$ cat config.mk
export PLATFORM = ihp-sg13g2
export DESIGN_NAME = lvds_pll_seq
export DESIGN_NICKNAME = d
export VERILOG_FILES = /design/src/rtl/lvds_pll_seq_pkg.sv /design/src/rtl/lvds_pll_seq_bit_sync.sv /design/src/rtl/lvds_pll_seq.sv
export SDC_FILE = /design/constraint.sdc
export NUM_CORES = 1
export LEC_CHECK = 0
export BUFFER_PORTS_ARGS = -buffer_cell sg13g2_buf_2
export CAP_MARGIN = 30
export CORE_MARGIN = 35
export CORE_UTILIZATION = 50
export DETAILED_ROUTE_END_ITERATION = 16
export PLACE_DENSITY = 0.67
export SYNTH_ARGS = -nofsm -noshare
export SYNTH_HDL_FRONTEND = slang
export SYNTH_HIERARCHICAL = 1
export SYNTH_SLANG_ARGS = --single-unit
export TNS_END_PERCENT = 100
$ cat constraint.sdc
create_clock -name I_clk -period 2.5 [get_ports I_clk]
set_input_delay 0 -clock I_clk [delete_from_list [all_inputs] [get_ports I_clk]]
set_output_delay 0 -clock I_clk [all_outputs]
set_load 0.05 [all_outputs]
$ cat src/rtl/lvds_pll_seq_pkg.sv
// Shared definitions for the LVDS receive PLL sequencer.
//  - state_t : FSM state encoding (RESET, WAIT_LOCK, STABLE, RUN, FAIL)
//  - *_DEF   : default timing constants
//  - cnt_w() : bits needed to hold a counter that counts up to v
package lvds_pll_seq_pkg;

  typedef enum logic [2:0] {
    RESET     = 3'd0,
    WAIT_LOCK = 3'd1,
    STABLE    = 3'd2,
    RUN       = 3'd3,
    FAIL      = 3'd4
  } state_t;

  localparam int RST_CYC_DEF      = 200;
  localparam int LOCK_TIMEOUT_DEF = 4096;
  localparam int STABLE_CYC_DEF   = 64;
  localparam int MAX_RETRY_DEF    = 3;
  localparam int LOSS_FILT_DEF    = 4;

  function automatic int cnt_w(input int v);
    return (v < 1) ? 1 : $clog2(v + 1);
  endfunction

endpackage

$ cat src/rtl/lvds_pll_seq_bit_sync.sv
// Two-flop synchroniser for a single asynchronous level.
//  clk : destination clock
//  rst : synchronous active-high reset (both flops cleared)
//  d   : asynchronous input
//  q   : synchronised output, two clk cycles behind d
module lvds_pll_seq_bit_sync (
  input  logic clk,
  input  logic rst,
  input  logic d,
  output logic q
);

  logic meta;

  always_ff @(posedge clk) begin
    if (rst) begin
      meta <= 1'b0;
      q    <= 1'b0;
    end else begin
      meta <= d;
      q    <= meta;
    end
  end

endmodule

$ cat src/rtl/lvds_pll_seq.sv
// Power-up / recovery sequencer for the LVDS receive PLL.
// Holds the PLL in reset, waits for a filtered lock, and only then releases
// the downstream receive reset. Restarts on loss of lock, on lock timeout
// (up to MAX_RETRY attempts, then sticky fail) or on I_relock.
//
// Ports:
//  I_clk        in   reference clock
//  I_rst        in   synchronous active-high reset
//  I_pll_lock   in   raw PLL lock (asynchronous)
//  I_relock     in   one-cycle restart request
//  O_pll_rst    out  PLL reset
//  O_rx_rst     out  downstream receive reset (low only in RUN)
//  O_ready      out  high only in RUN
//  O_fail       out  sticky: retries exhausted
//  O_retry_cnt  out  failed attempts in the current sequence
//  O_relock_cnt out  saturating count of lock losses seen in RUN
//
// Build option: define PLL_LOSS_FILTER_EN to require LOSS_FILT consecutive
// low lock cycles in RUN before declaring loss; otherwise the first low
// cycle counts as loss.
module lvds_pll_seq
  import lvds_pll_seq_pkg::*;
#(
  parameter int RST_CYC      = RST_CYC_DEF,
  parameter int LOCK_TIMEOUT = LOCK_TIMEOUT_DEF,
  parameter int STABLE_CYC   = STABLE_CYC_DEF,
  parameter int MAX_RETRY    = MAX_RETRY_DEF,
  parameter int LOSS_FILT    = LOSS_FILT_DEF
) (
  input  logic       I_clk,
  input  logic       I_rst,
  input  logic       I_pll_lock,
  input  logic       I_relock,
  output logic       O_pll_rst,
  output logic       O_rx_rst,
  output logic       O_ready,
  output logic       O_fail,
  output logic [3:0] O_retry_cnt,
  output logic [7:0] O_relock_cnt
);

`ifdef PLL_LOSS_FILTER_EN
  localparam bit FILT_ON = 1'b1;
`else
  localparam bit FILT_ON = 1'b0;
`endif
  // With the filter off a threshold of one low cycle gives immediate loss,
  // so RUN uses the same counter path either way.
  localparam int LOSS_N = FILT_ON ? LOSS_FILT : 1;

  localparam int RW = cnt_w(RST_CYC);
  localparam int TW = cnt_w(LOCK_TIMEOUT);
  localparam int SW = cnt_w(STABLE_CYC);
  localparam int FW = cnt_w(LOSS_N);

  state_t        state;
  logic [RW-1:0] rst_cnt;
  logic [TW-1:0] wait_cnt;
  logic [SW-1:0] stab_cnt;
  logic [FW-1:0] filt_cnt;
  logic          lock_s;
  logic [3:0]    retry_nxt;

  lvds_pll_seq_bit_sync u_lock_sync (
    .clk (I_clk),
    .rst (I_rst),
    .d   (I_pll_lock),
    .q   (lock_s)
  );

  assign retry_nxt = O_retry_cnt + 4'd1;

  // Outputs are registered alongside the state they belong to, so each
  // output changes on the same edge the state changes.
  always_ff @(posedge I_clk) begin
    if (I_rst) begin
      state        <= RESET;
      rst_cnt      <= '0;
      wait_cnt     <= '0;
      stab_cnt     <= '0;
      filt_cnt     <= '0;
      O_pll_rst    <= 1'b1;
      O_rx_rst     <= 1'b1;
      O_ready      <= 1'b0;
      O_fail       <= 1'b0;
      O_retry_cnt  <= '0;
      O_relock_cnt <= '0;
    end else if (I_relock) begin
      // restart from scratch; the loss history is kept
      state       <= RESET;
      rst_cnt     <= '0;
      wait_cnt    <= '0;
      stab_cnt    <= '0;
      filt_cnt    <= '0;
      O_pll_rst   <= 1'b1;
      O_rx_rst    <= 1'b1;
      O_ready     <= 1'b0;
      O_fail      <= 1'b0;
      O_retry_cnt <= '0;
    end else begin
      case (state)
        RESET: begin
          if (rst_cnt == RW'(RST_CYC - 1)) begin
            state     <= WAIT_LOCK;
            rst_cnt   <= '0;
            wait_cnt  <= '0;
            O_pll_rst <= 1'b0;
          end else begin
            rst_cnt <= rst_cnt + 1'b1;
          end
        end
        WAIT_LOCK: begin
          if (lock_s) begin
            state    <= STABLE;
            wait_cnt <= '0;
            stab_cnt <= '0;
          end else if (wait_cnt == TW'(LOCK_TIMEOUT - 1)) begin
            wait_cnt    <= '0;
            O_retry_cnt <= retry_nxt;
            O_pll_rst   <= 1'b1;
            if (retry_nxt == 4'(MAX_RETRY)) begin
              state  <= FAIL;
              O_fail <= 1'b1;
            end else begin
              state   <= RESET;
              rst_cnt <= '0;
            end
          end else begin
            wait_cnt <= wait_cnt + 1'b1;
          end
        end
        STABLE: begin
          if (!lock_s) begin
            // not a failed attempt: go back and wait with a fresh timer
            state    <= WAIT_LOCK;
            wait_cnt <= '0;
            stab_cnt <= '0;
          end else if (stab_cnt == SW'(STABLE_CYC - 1)) begin
            state       <= RUN;
            stab_cnt    <= '0;
            filt_cnt    <= '0;
            O_rx_rst    <= 1'b0;
            O_ready     <= 1'b1;
            O_retry_cnt <= '0;
          end else begin
            stab_cnt <= stab_cnt + 1'b1;
          end
        end
        RUN: begin
          if (lock_s) begin
            filt_cnt <= '0;
          end else if (filt_cnt == FW'(LOSS_N - 1)) begin
            state     <= RESET;
            rst_cnt   <= '0;
            filt_cnt  <= '0;
            O_pll_rst <= 1'b1;
            O_rx_rst  <= 1'b1;
            O_ready   <= 1'b0;
            if (O_relock_cnt != 8'hFF) O_relock_cnt <= O_relock_cnt + 8'd1;
          end else begin
            filt_cnt <= filt_cnt + 1'b1;
          end
        end
        FAIL: begin
          // parked until I_rst or I_relock
        end
        default: begin
          state     <= RESET;
          rst_cnt   <= '0;
          O_pll_rst <= 1'b1;
          O_rx_rst  <= 1'b1;
          O_ready   <= 1'b0;
        end
      endcase
    end
  end

endmodule
==> metrics.cfg, run 1 <==
[run_status]
status=finished, final reports clean

[synth]
synth.area.top_cells=dfrbpq_1 (49%), nor2_1 (6.0%), a21oi_1 (4.8%)
ys_ff_latch=49
synth_cells=307
synth_area_per_cell_um2=15.9
synth-seq-area-share=0.492
synth_top_area_share=0.492
synth_top_area_cell=dfrbpq_1
synth_area_mm2=0.00488
yosys_warnings=4
synth.distinct_cells=31

[global_routing]
grt_pass1_wl_um=13400
grt_max_degree=9
grtUsageTotal=0.0399
first_global_vias=2273
antenna_found_initial=0
globalRouteOverflowTotal=0

[worst_setup_path]
crit_required_ns=2.61
cp.arrival_ns=1.77
cp_cell_sequence=nand4_1, nor4_2, a221oi_1, o21ai_1, a21oi_1
critPathMaxStageDelay_ns=0.38
crit_type=flip-flop to flip-flop
path_delay_family=simple AND/OR/NAND/NOR gates
start_kind=flip-flop
cp_num_buf_inv=0
crit_fanout=8
crit_slowest_cell=a221oi_1
crit_path_end_kind=flip-flop
rrSetupSlack_ns=0.85

[timing]
setup_viol=0
setup_ws_ns=0.846
timing.fmax_mhz=605
setup_tns_ns=0
hold_viol=0
whs_ns=0.265
slew_headroom=0.765
rsz0062_at_grt=no
drv_slew=0
tightest_slew_ns=0.589
fin_crit_ns=1.65
fin_crit_sh=0.661
drv_fanout=0
fin_skew_ns=0.00312

[cells_and_area]
nets=393
final_cell_mix=dfrbpq_1 (49), tiehi (49), nor2_1 (40)
design_area_mm2=0.00562
layout-area-overhead-vs-synth_pct=15.1
diodes=0
drive_gt1_frac=0.0787

[clocking]
cts.sink_count=49
cts_resized=0
clk_path_buf_depth=2
cts_tree=done
path_clk_slew_ns=0.05
cts_buffers=9
clk_latency_ns=0.23
cts_root_buf=buf_4
htree_levels=3

[floorplan]
coreArea_mm2=0.00930
dieArea_mm2=0.0285
die_w_um=169
die_h_um=169
rows=25
io_pins=20
start_util=0.525
tap_cells=0

[pwr]
seq_power_share=0.754
power_frac_comb=0.020
power_switching_share=0.140
peakVddDrop_v=0.00189
clkPwrFrac=0.226
intPower_mw=1.20
p_leak_nw=248
power.density_mw_per_mm2=249
power_switching_uw=196

[drt]
drtIter0Drc=158
firstDrtPassIters=4
metal4WireLength_um=142
drt-metal2-wl_um=4340
drc=0
highest_layer=Metal5
viasPerCell=5.75
vias=2264
postRouteAntennaNets=0
metal3WireLength_um=3380
wl_per_cell_um=20.2
wl_um=7970

[flow_run]
cap_violations=0

[placed_design]
dp_hpwl_um=6090
placed_cell_area_mm2=0.00538
post-place-ws_ns=0.864
io_buffers=19
gp_congestion=0.472

[worst_hold_path]
hold_class=flip-flop to flip-flop

[flip-flops by register name (all words and copies together) (netlist names)]
| register | count |
|---|---|
| wait_cnt | 13 |
| O_relock_cnt | 8 |
| rst_cnt | 8 |
| stab_cnt | 7 |
| O_retry_cnt | 4 |
| state | 3 |
| O_fail | 1 |
| O_pll_rst | 1 |
| O_ready | 1 |
| O_rx_rst | 1 |
| u_lock_sync/meta | 1 |
| u_lock_sync/q | 1 |
[Yosys cell counts, drive strengths merged]
cell / count
a221oi: 5
a22oi: 6
nor4: 2
tiehi: 2
nand2: 19
dfrbpq: 49
and2: 10
nand3: 16
or3: 8
or2: 2
o21ai: 23
and3: 6
nand2b: 9
nand4: 14
a21oi: 26
nor3: 13
nor2b: 5
inv: 11
and4: 3
a21o: 3
nor2: 40
buf: 11
nand3b: 8
xor2: 12
or4: 1
mux2: 3
[metal layers]
metal	track usage	vias up
Metal1	-	1248
Metal2	0.103	993
Metal3	0.0607	17
Metal4	0	6
Metal5	0	-
[cell type report]
type                            count  area [um^2]
Fill cell                         507         3680
Sequential cell                    49         2400
Multi-Input combinational cell    234         2310
Tie cell                           49          356
Timing Repair Buffer               35          325
Clock buffer                        9          131
Inverter                           11         59.9
Clock inverter                      7         38.1
[stage by stage]
step                power, mW   util  std cells
floorplan                1.09      -        354
global placement         1.09  0.579        374
detailed placement       1.09  0.579        374
CTS                      1.42  0.604        394
global route             1.45  0.604        394
finish                   1.40  0.604        394
[power by group through the flow]
| stage | clock network [mW] | logic (mW) | registers [mW] |
|---|---|---|---|
| 6_report | 0.316 | 0.0283 | 1.06 |
| 5_1_grt | 0.364 | 0.0325 | 1.05 |
| 4_1_cts | 0.333 | 0.0276 | 1.06 |
| 3_5_place_dp | 0 | 0.0238 | 1.07 |
| 3_3_place_gp | 0 | 0.0237 | 1.07 |
| 2_1_floorplan | 0 | 0.0190 | 1.07 |
[repair_timing]
action | in CTS | in global routing
hold endpoints to repair | 4 | 0
setup buffers | 0 | 0
hold buffers | 4 | 0
[logic make-up (layout without fill, tap and decap cells)]
kind of cell	after synthesis	in the layout	synth area share
AND/OR/NAND/NOR	156	156	0.299
buffers and inverters	22	62	0.0320
multiplexers	3	3	0.0112
other	2	49	0.00298
XOR/XNOR	12	12	0.0357
AO/OA/AOI/OAI	63	63	0.127
flip-flops	49	49	0.492
[path summary, 6_finish.rpt]
path,from,to,depth (start not counted)
setup / recovery,wait_cnt[1],rst_cnt[3],5
hold reg to reg,u_lock_sync/meta,u_lock_sync/q,1
hold / removal,u_lock_sync/meta,u_lock_sync/q,1
setup reg to reg,wait_cnt[1],rst_cnt[3],5
Power figures use the tool's default switching activity.
==> inputs of run 2 (changes only) <==
--- a/config.mk
+++ b/config.mk
@@ -5,12 +5,13 @@
 export SDC_FILE = /design/constraint.sdc
 export NUM_CORES = 1
 export LEC_CHECK = 0
+export ABC_AREA = 1
 export BUFFER_PORTS_ARGS = -buffer_cell sg13g2_buf_2
 export CAP_MARGIN = 30
 export CORE_MARGIN = 35
 export CORE_UTILIZATION = 50
 export DETAILED_ROUTE_END_ITERATION = 16
-export PLACE_DENSITY = 0.67
+export PLACE_DENSITY = 0.7
 export SYNTH_ARGS = -nofsm -noshare
 export SYNTH_HDL_FRONTEND = slang
 export SYNTH_HIERARCHICAL = 1
==> constraint.sdc (replaced) <==
create_clock -name I_clk -period 1.41 [get_ports I_clk]
set_input_delay 0 -clock I_clk [delete_from_list [all_inputs] [get_ports I_clk]]
set_output_delay 0 -clock I_clk [all_outputs]
set_load 0.05 [all_outputs]
==> run 2 against run 1 <==
Against the previous run:
- non-clock buffer count grew 6
- via count fell by 3.2%
- global-route usage decreased by 0.22 points
- combinational power is 85% higher
- critical path depth up 5
- sequential power rose by 76%
- count of clock-buffer cells in the layout unchanged
- routed wire length decreased by 4.8%
- register-to-register slack lost 0.73 ns
- area after synthesis down 1.7%
==> metrics.cfg, run 2 <==
[run_status]
status=finished, final reports clean

[floorplan]
rows=25
die_w_um=168
io_pins=20
start_util=0.521
tap_cells=0
dieArea_mm2=0.0282
coreArea_mm2=0.00921
die_h_um=168

[synth]
synth_top_area_cell=dfrbpq_1
synth-seq-area-share=0.501
synth_cells=335
synth.most_common_cell=nand2_1
synth_area_mm2=0.00480
yosys_warnings=4
ys_ff_latch=49
synth_area_per_cell_um2=14.3
synth_commonest_cells=nand2_1 (52), dfrbpq_1 (49), nor2_1 (37), a21oi_1 (36), nand3_1 (36)
synth_top_area_share=0.501
synth.area.top_cells=dfrbpq_1 (50%), nand2_1 (7.9%), a21oi_1 (6.8%)
ys.flop_type=dfrbpq_1
synth.distinct_cells=26

[pwr]
power_switching_share=0.138
clkPwrFrac=0.223
intPower_mw=2.14
power_frac_comb=0.021
seq_power_share=0.756
peakVddDrop_v=0.00417
p_leak_nw=236
power_switching_uw=342
p_total_mw=2.48
power.density_mw_per_mm2=439

[worst_setup_path]
cp_cell_sequence=nor2_2, nand2_2, nor2_1, nor2b_1, nor2b_2, nand2b_2, inv_2, nor2_2, inv_2, nor3_1
crit_slowest_cell=dfrbpq_1
timing.rr.start=state[2]
crit_type=flip-flop to flip-flop
crit_fanout=8
path_delay_family=simple AND/OR/NAND/NOR gates
cp.arrival_ns=1.38
cp_num_buf_inv=2
r2r_cells=10
crit_path_end_kind=flip-flop
critical_path.endpoint=wait_cnt[2]
critPathMaxStageDelay_ns=0.24
r2r-end=wait_cnt[2]
setup.worst_path.start=state[2]
start_kind=flip-flop
crit_cells=10
crit_required_ns=1.50
rrSetupSlack_ns=0.12

[timing]
fin_skew_ns=0.00481
fin_crit_sh=0.916
slew_headroom=0.878
tightest_slew_ns=0.305
timing.fmax_mhz=774
drv_fanout=0
setup_viol=0
drv_slew=0
setup_tns_ns=0
rsz0062_at_grt=no
fin_crit_ns=1.29
hold_viol=0

[drt]
wl_um=7580
drc=0
postRouteAntennaNets=0
vias=2192
viasPerCell=5.05
firstDrtPassIters=4
wl_per_cell_um=17.5
drtIter0Drc=104

[cells_and_area]
final_common_cell=nand2_1
final_core_util=0.613
nets=433
design_area_mm2=0.00564
diodes=0
layout.cells.non_filler=434
regArea_mm2=0.00240
multi_input_area_mm2=0.00209
layout-area-overhead-vs-synth_pct=17.7
drive_gt1_frac=0.147
final_cell_mix=nand2_1 (51), tiehi (49), dfrbpq_1 (48)
reg_top3=wait_cnt (13), O_relock_cnt (8), rst_cnt (8)
fill_cells=526
largest_reg_flops=13
top_register=wait_cnt

[placed_design]
gp_congestion=0.482
placed_cell_area_mm2=0.00533
io_buffers=19
dp.cells=405
dp_hpwl_um=5920

[clocking]
cts_tree=done
cts_root_buf=buf_4
clk_latency_ns=0.23
cts_buffers=9
htree_levels=3
path_clk_slew_ns=0.05
clk_path_buf_depth=2
cts.sink_count=49

[global_routing]
first_global_vias=2240
grtUsageTotal=0.0377
grt_pass1_wl_um=12500
antenna_found_initial=0
grt_max_degree=9
globalRouteOverflowTotal=0

[worst_hold_path]
hold_class=input pin to flip-flop

[flow_run]
cap_violations=0

-- run 2: worst min path at each step --
stage                     from  slack [ns]               end  depth (start not counted)
floorplan                I_rst        0.05   O_relock_cnt[5]                          1
global placement    I_pll_lock        0.14  u_lock_sync/meta                          3
detailed placement  I_pll_lock        0.15  u_lock_sync/meta                          3
CTS                   I_relock        0.01   O_relock_cnt[7]                          4
global route          I_relock        0.01   O_relock_cnt[7]                          4
finish                I_relock       0.008   O_relock_cnt[7]                          4
-- run 2: timing repair --
item	in CTS	in global routing
endpoints found under the setup margin	0	16
endpoints found under the hold margin	5	0
resized for setup	0	3
hold buffers	3	0
setup buffers	0	11
-- run 2: metal layers --
metal | wire length (um) | global-route usage | vias to the layer above
Metal1 | - | - | 1269
Metal2 | 4320 | 0.0949 | 909
Metal3 | 3200 | 0.0594 | 14
Metal4 | 65 | 0 | 0
Metal5 | 0 | 0 | -
-- run 2: tightest hold or removal path, delay by kind of cell --
family,cells,cell delay [ns]
compound gates,1,0.05
buf+inv,1,0.06
simple gates,2,0.09
-- run 2: cell families (layout without fill, tap and decap cells) --
logic type / after synthesis / count (layout) / share of synthesized area
compound gates: 48 / 48 / 0.0916
xor+xnor: 2 / 2 / 0.00605
buf+inv: 48 / 100 / 0.0628
flops: 49 / 49 / 0.501
other cells: 2 / 49 / 0.00303
simple gates: 186 / 186 / 0.336
-- run 2: power groups by stage --
stage               Sequential [mW]  Clock [mW]  Combinational, mW
floorplan                      1.90           0             0.0343
global placement               1.90           0             0.0453
detailed placement             1.90           0             0.0459
CTS                            1.87       0.582             0.0511
global route                   1.87       0.636             0.0607
finish                         1.87       0.552             0.0523
-- run 2: per-stage QoR --
step	hold slack [ns]	setup slack, ns
after CTS	0.0122	0.0152
final	0.00799	0.118
after floorplan	0.0527	0.135
after detailed placement	0.146	0.0348
after global placement	0.142	0.0343
after global routing	0.00963	0.00754
-- run 2: area by class of cell --
type	instances	share of cell area
flip-flops and latches	49	0.426
multi-input cells	236	0.370
repair buffers	41	0.0662
tie cells	49	0.0630
inverters	43	0.0450
clock buffers	9	0.0231
clock inverters	7	0.00675
==> inputs of run 3 (changes only) <==
--- a/config.mk
+++ b/config.mk
@@ -7,11 +7,10 @@
 export LEC_CHECK = 0
 export ABC_AREA = 1
 export BUFFER_PORTS_ARGS = -buffer_cell sg13g2_buf_2
-export CAP_MARGIN = 30
 export CORE_MARGIN = 35
 export CORE_UTILIZATION = 50
 export DETAILED_ROUTE_END_ITERATION = 16
-export PLACE_DENSITY = 0.7
+export PLACE_DENSITY = 0.67
 export SYNTH_ARGS = -nofsm -noshare
 export SYNTH_HDL_FRONTEND = slang
 export SYNTH_HIERARCHICAL = 1
==> constraint.sdc (replaced) <==
create_clock -name I_clk -period 1.2 [get_ports I_clk]
set_input_delay 0 -clock I_clk [delete_from_list [all_inputs] [get_ports I_clk]]
set_output_delay 0 -clock I_clk [all_outputs]
set_load 0.05 [all_outputs]
==> run 3 against run 2 <==
Against the previous run:
- highest routed layer is now Metal5
- hold slack improved by 0.25 ns
- critical endpoint is now O_relock_cnt[3]
- core utilization rose by 6.8 points
- worst setup slack got worse by 0.13 ns
- clock skew barely moved
- power rose by 19%
- sequential power rose by 18%
- clock power rose by 20%
- maximum frequency rose by 6.9%
- count of clock-buffer cells in the layout did not move
- the flow now finishes with violations (negative setup slack)
- register-to-register slack got worse by 0.13 ns
- final cell count rose by 11%
==> metrics.cfg, run 3 (synthesis results as in run 2) <==
[worst_setup_path]
timing.rr.start=O_relock_cnt[0]
crit_type=flip-flop to flip-flop
setup.worst_path.start=O_relock_cnt[0]
rrSetupSlack_ns=-0.008
r2r_cells=12
r2r-end=O_relock_cnt[3]
crit_fanout=7
crit_path_end_kind=flip-flop
critical_path.endpoint=O_relock_cnt[3]
start_kind=flip-flop
crit_required_ns=1.32
cp.arrival_ns=1.33

[clocking]
cts_tree=done
cts_root_buf=buf_4
htree_levels=3
cts_buffers=9
cts.sink_count=49
clk_latency_ns=0.24
path_clk_slew_ns=0.05
clk_path_buf_depth=2

[cells_and_area]
final_cell_mix=buf_1 (56), tiehi (49), dfrbpq_1 (39)
regArea_mm2=0.00242
final_common_cell=buf_1
drive_gt1_frac=0.259
reg_top3=wait_cnt (13), O_relock_cnt (8), rst_cnt (8)
top_register=wait_cnt
largest_reg_flops=13
fill_cells=502
nets=482
diodes=0
layout-area-overhead-vs-synth_pct=30.7
multi_input_area_mm2=0.00227
layout.cells.non_filler=483

[pwr]
power.density_mw_per_mm2=468
peakVddDrop_v=0.00537
p_leak_nw=206

[drt]
postRouteAntennaNets=0
drc=0
drtIter0Drc=92
wl_um=8700
vias=2431
firstDrtPassIters=4
wl_per_cell_um=18.0
viasPerCell=5.03

[placed_design]
io_buffers=19
dp_hpwl_um=6390
dp.cells=435
gp_congestion=0.491
post-place-ws_ns=-0.0819

[timing]
whs_ns=0.258
tightest_slew_ns=0.179
slew_headroom=0.929
hold_viol=0
setup_viol=2
timing.fmax_mhz=828
rsz0062_at_grt=yes
drv_fanout=0
fin_crit_ns=1.21
drv_slew=0
setup_ws_ns=-0.00824
fin_crit_sh=1.01
fin_skew_ns=0.00493

[floorplan]
die_w_um=168
die_h_um=168
start_util=0.521
dieArea_mm2=0.0282
io_pins=20
rows=25
coreArea_mm2=0.00921
tap_cells=0

[run_status]
failed_checks=negative setup slack
status=finished with violations

[flow_run]
cap_violations=0

[global_routing]
first_global_vias=2270
antenna_found_initial=0
grt_pass1_wl_um=13000
grt_max_degree=9
globalRouteOverflowTotal=0
grtUsageTotal=0.0395

[worst_hold_path]
whs_path_depth=2
hold_class=flip-flop to flip-flop

[run 3: changes by cell type in the layout (fill, tap and decap cells not counted), sizes merged]
cell,change
buf,+48
dlygate4sd3,+1
[run 3: layout make-up]
cell class              instances  share of cell area
flip-flops and latches         49               0.386
multi-input cells             236               0.362
repair buffers                 90               0.127
tie cells                      49              0.0567
inverters                      43              0.0414
clock buffers                   9              0.0208
clock inverters                 7             0.00608
[run 3: repair_timing]
action	in CTS	in global routing
setup buffers	10	19
hold buffers	3	1
gates resized for setup	7	53
setup endpoints to repair	22	40
pin swaps	6	30
endpoints found under the hold margin	5	1
cloned	0	0
[run 3: report_power, final]
group          switching (mW)  total [mW]  internal (mW)
Clock                   0.370       0.665          0.294
Combinational          0.0491      0.0706         0.0215
Sequential            0.00283        2.20           2.20
Total                   0.422        2.94           2.51
[run 3: stage by stage]
stage               TNS (ns)  utilization  total power, mW  instance area, um^2
floorplan                  0            -             2.27                 5140
global placement     -0.0946        0.604             2.29                 5560
detailed placement    -0.646        0.604             2.29                 5560
CTS                  -0.0157        0.638             2.95                 5880
global route          -0.806        0.681             3.03                 6270
finish              -0.00881        0.681             2.94                 6270
[run 3: worst min-delay path by stage]
stage                          start                to  slack (ns)
floorplan                      I_rst   O_relock_cnt[5]        0.05
global placement          I_pll_lock  u_lock_sync/meta        0.14
detailed placement        I_pll_lock  u_lock_sync/meta        0.15
CTS                         I_relock   O_relock_cnt[7]        0.01
global route        u_lock_sync/meta     u_lock_sync/q        0.26
finish              u_lock_sync/meta     u_lock_sync/q        0.26
[run 3: per-layer routing]
layer   track usage  wire (um)  up-vias
Metal5            0          6        -
Metal4            0        149        2
Metal3       0.0592       3490       38
Metal2        0.103       5060     1025
Metal1            -          -     1366
[run 3: critical path, stage by stage, from the launching register on]
cell and delay, ns:
dfrbpq_2 0.21, nand2_2 0.06, inv_2 0.04, nand2_2 0.07, nor2_2 0.10, nand2_2 0.09, nor2b_2 0.08, nand2_2 0.06
nand2_2 0.04, nand2_2 0.10, buf_1 0.09, a21oi_1 0.07, and2_1 0.10
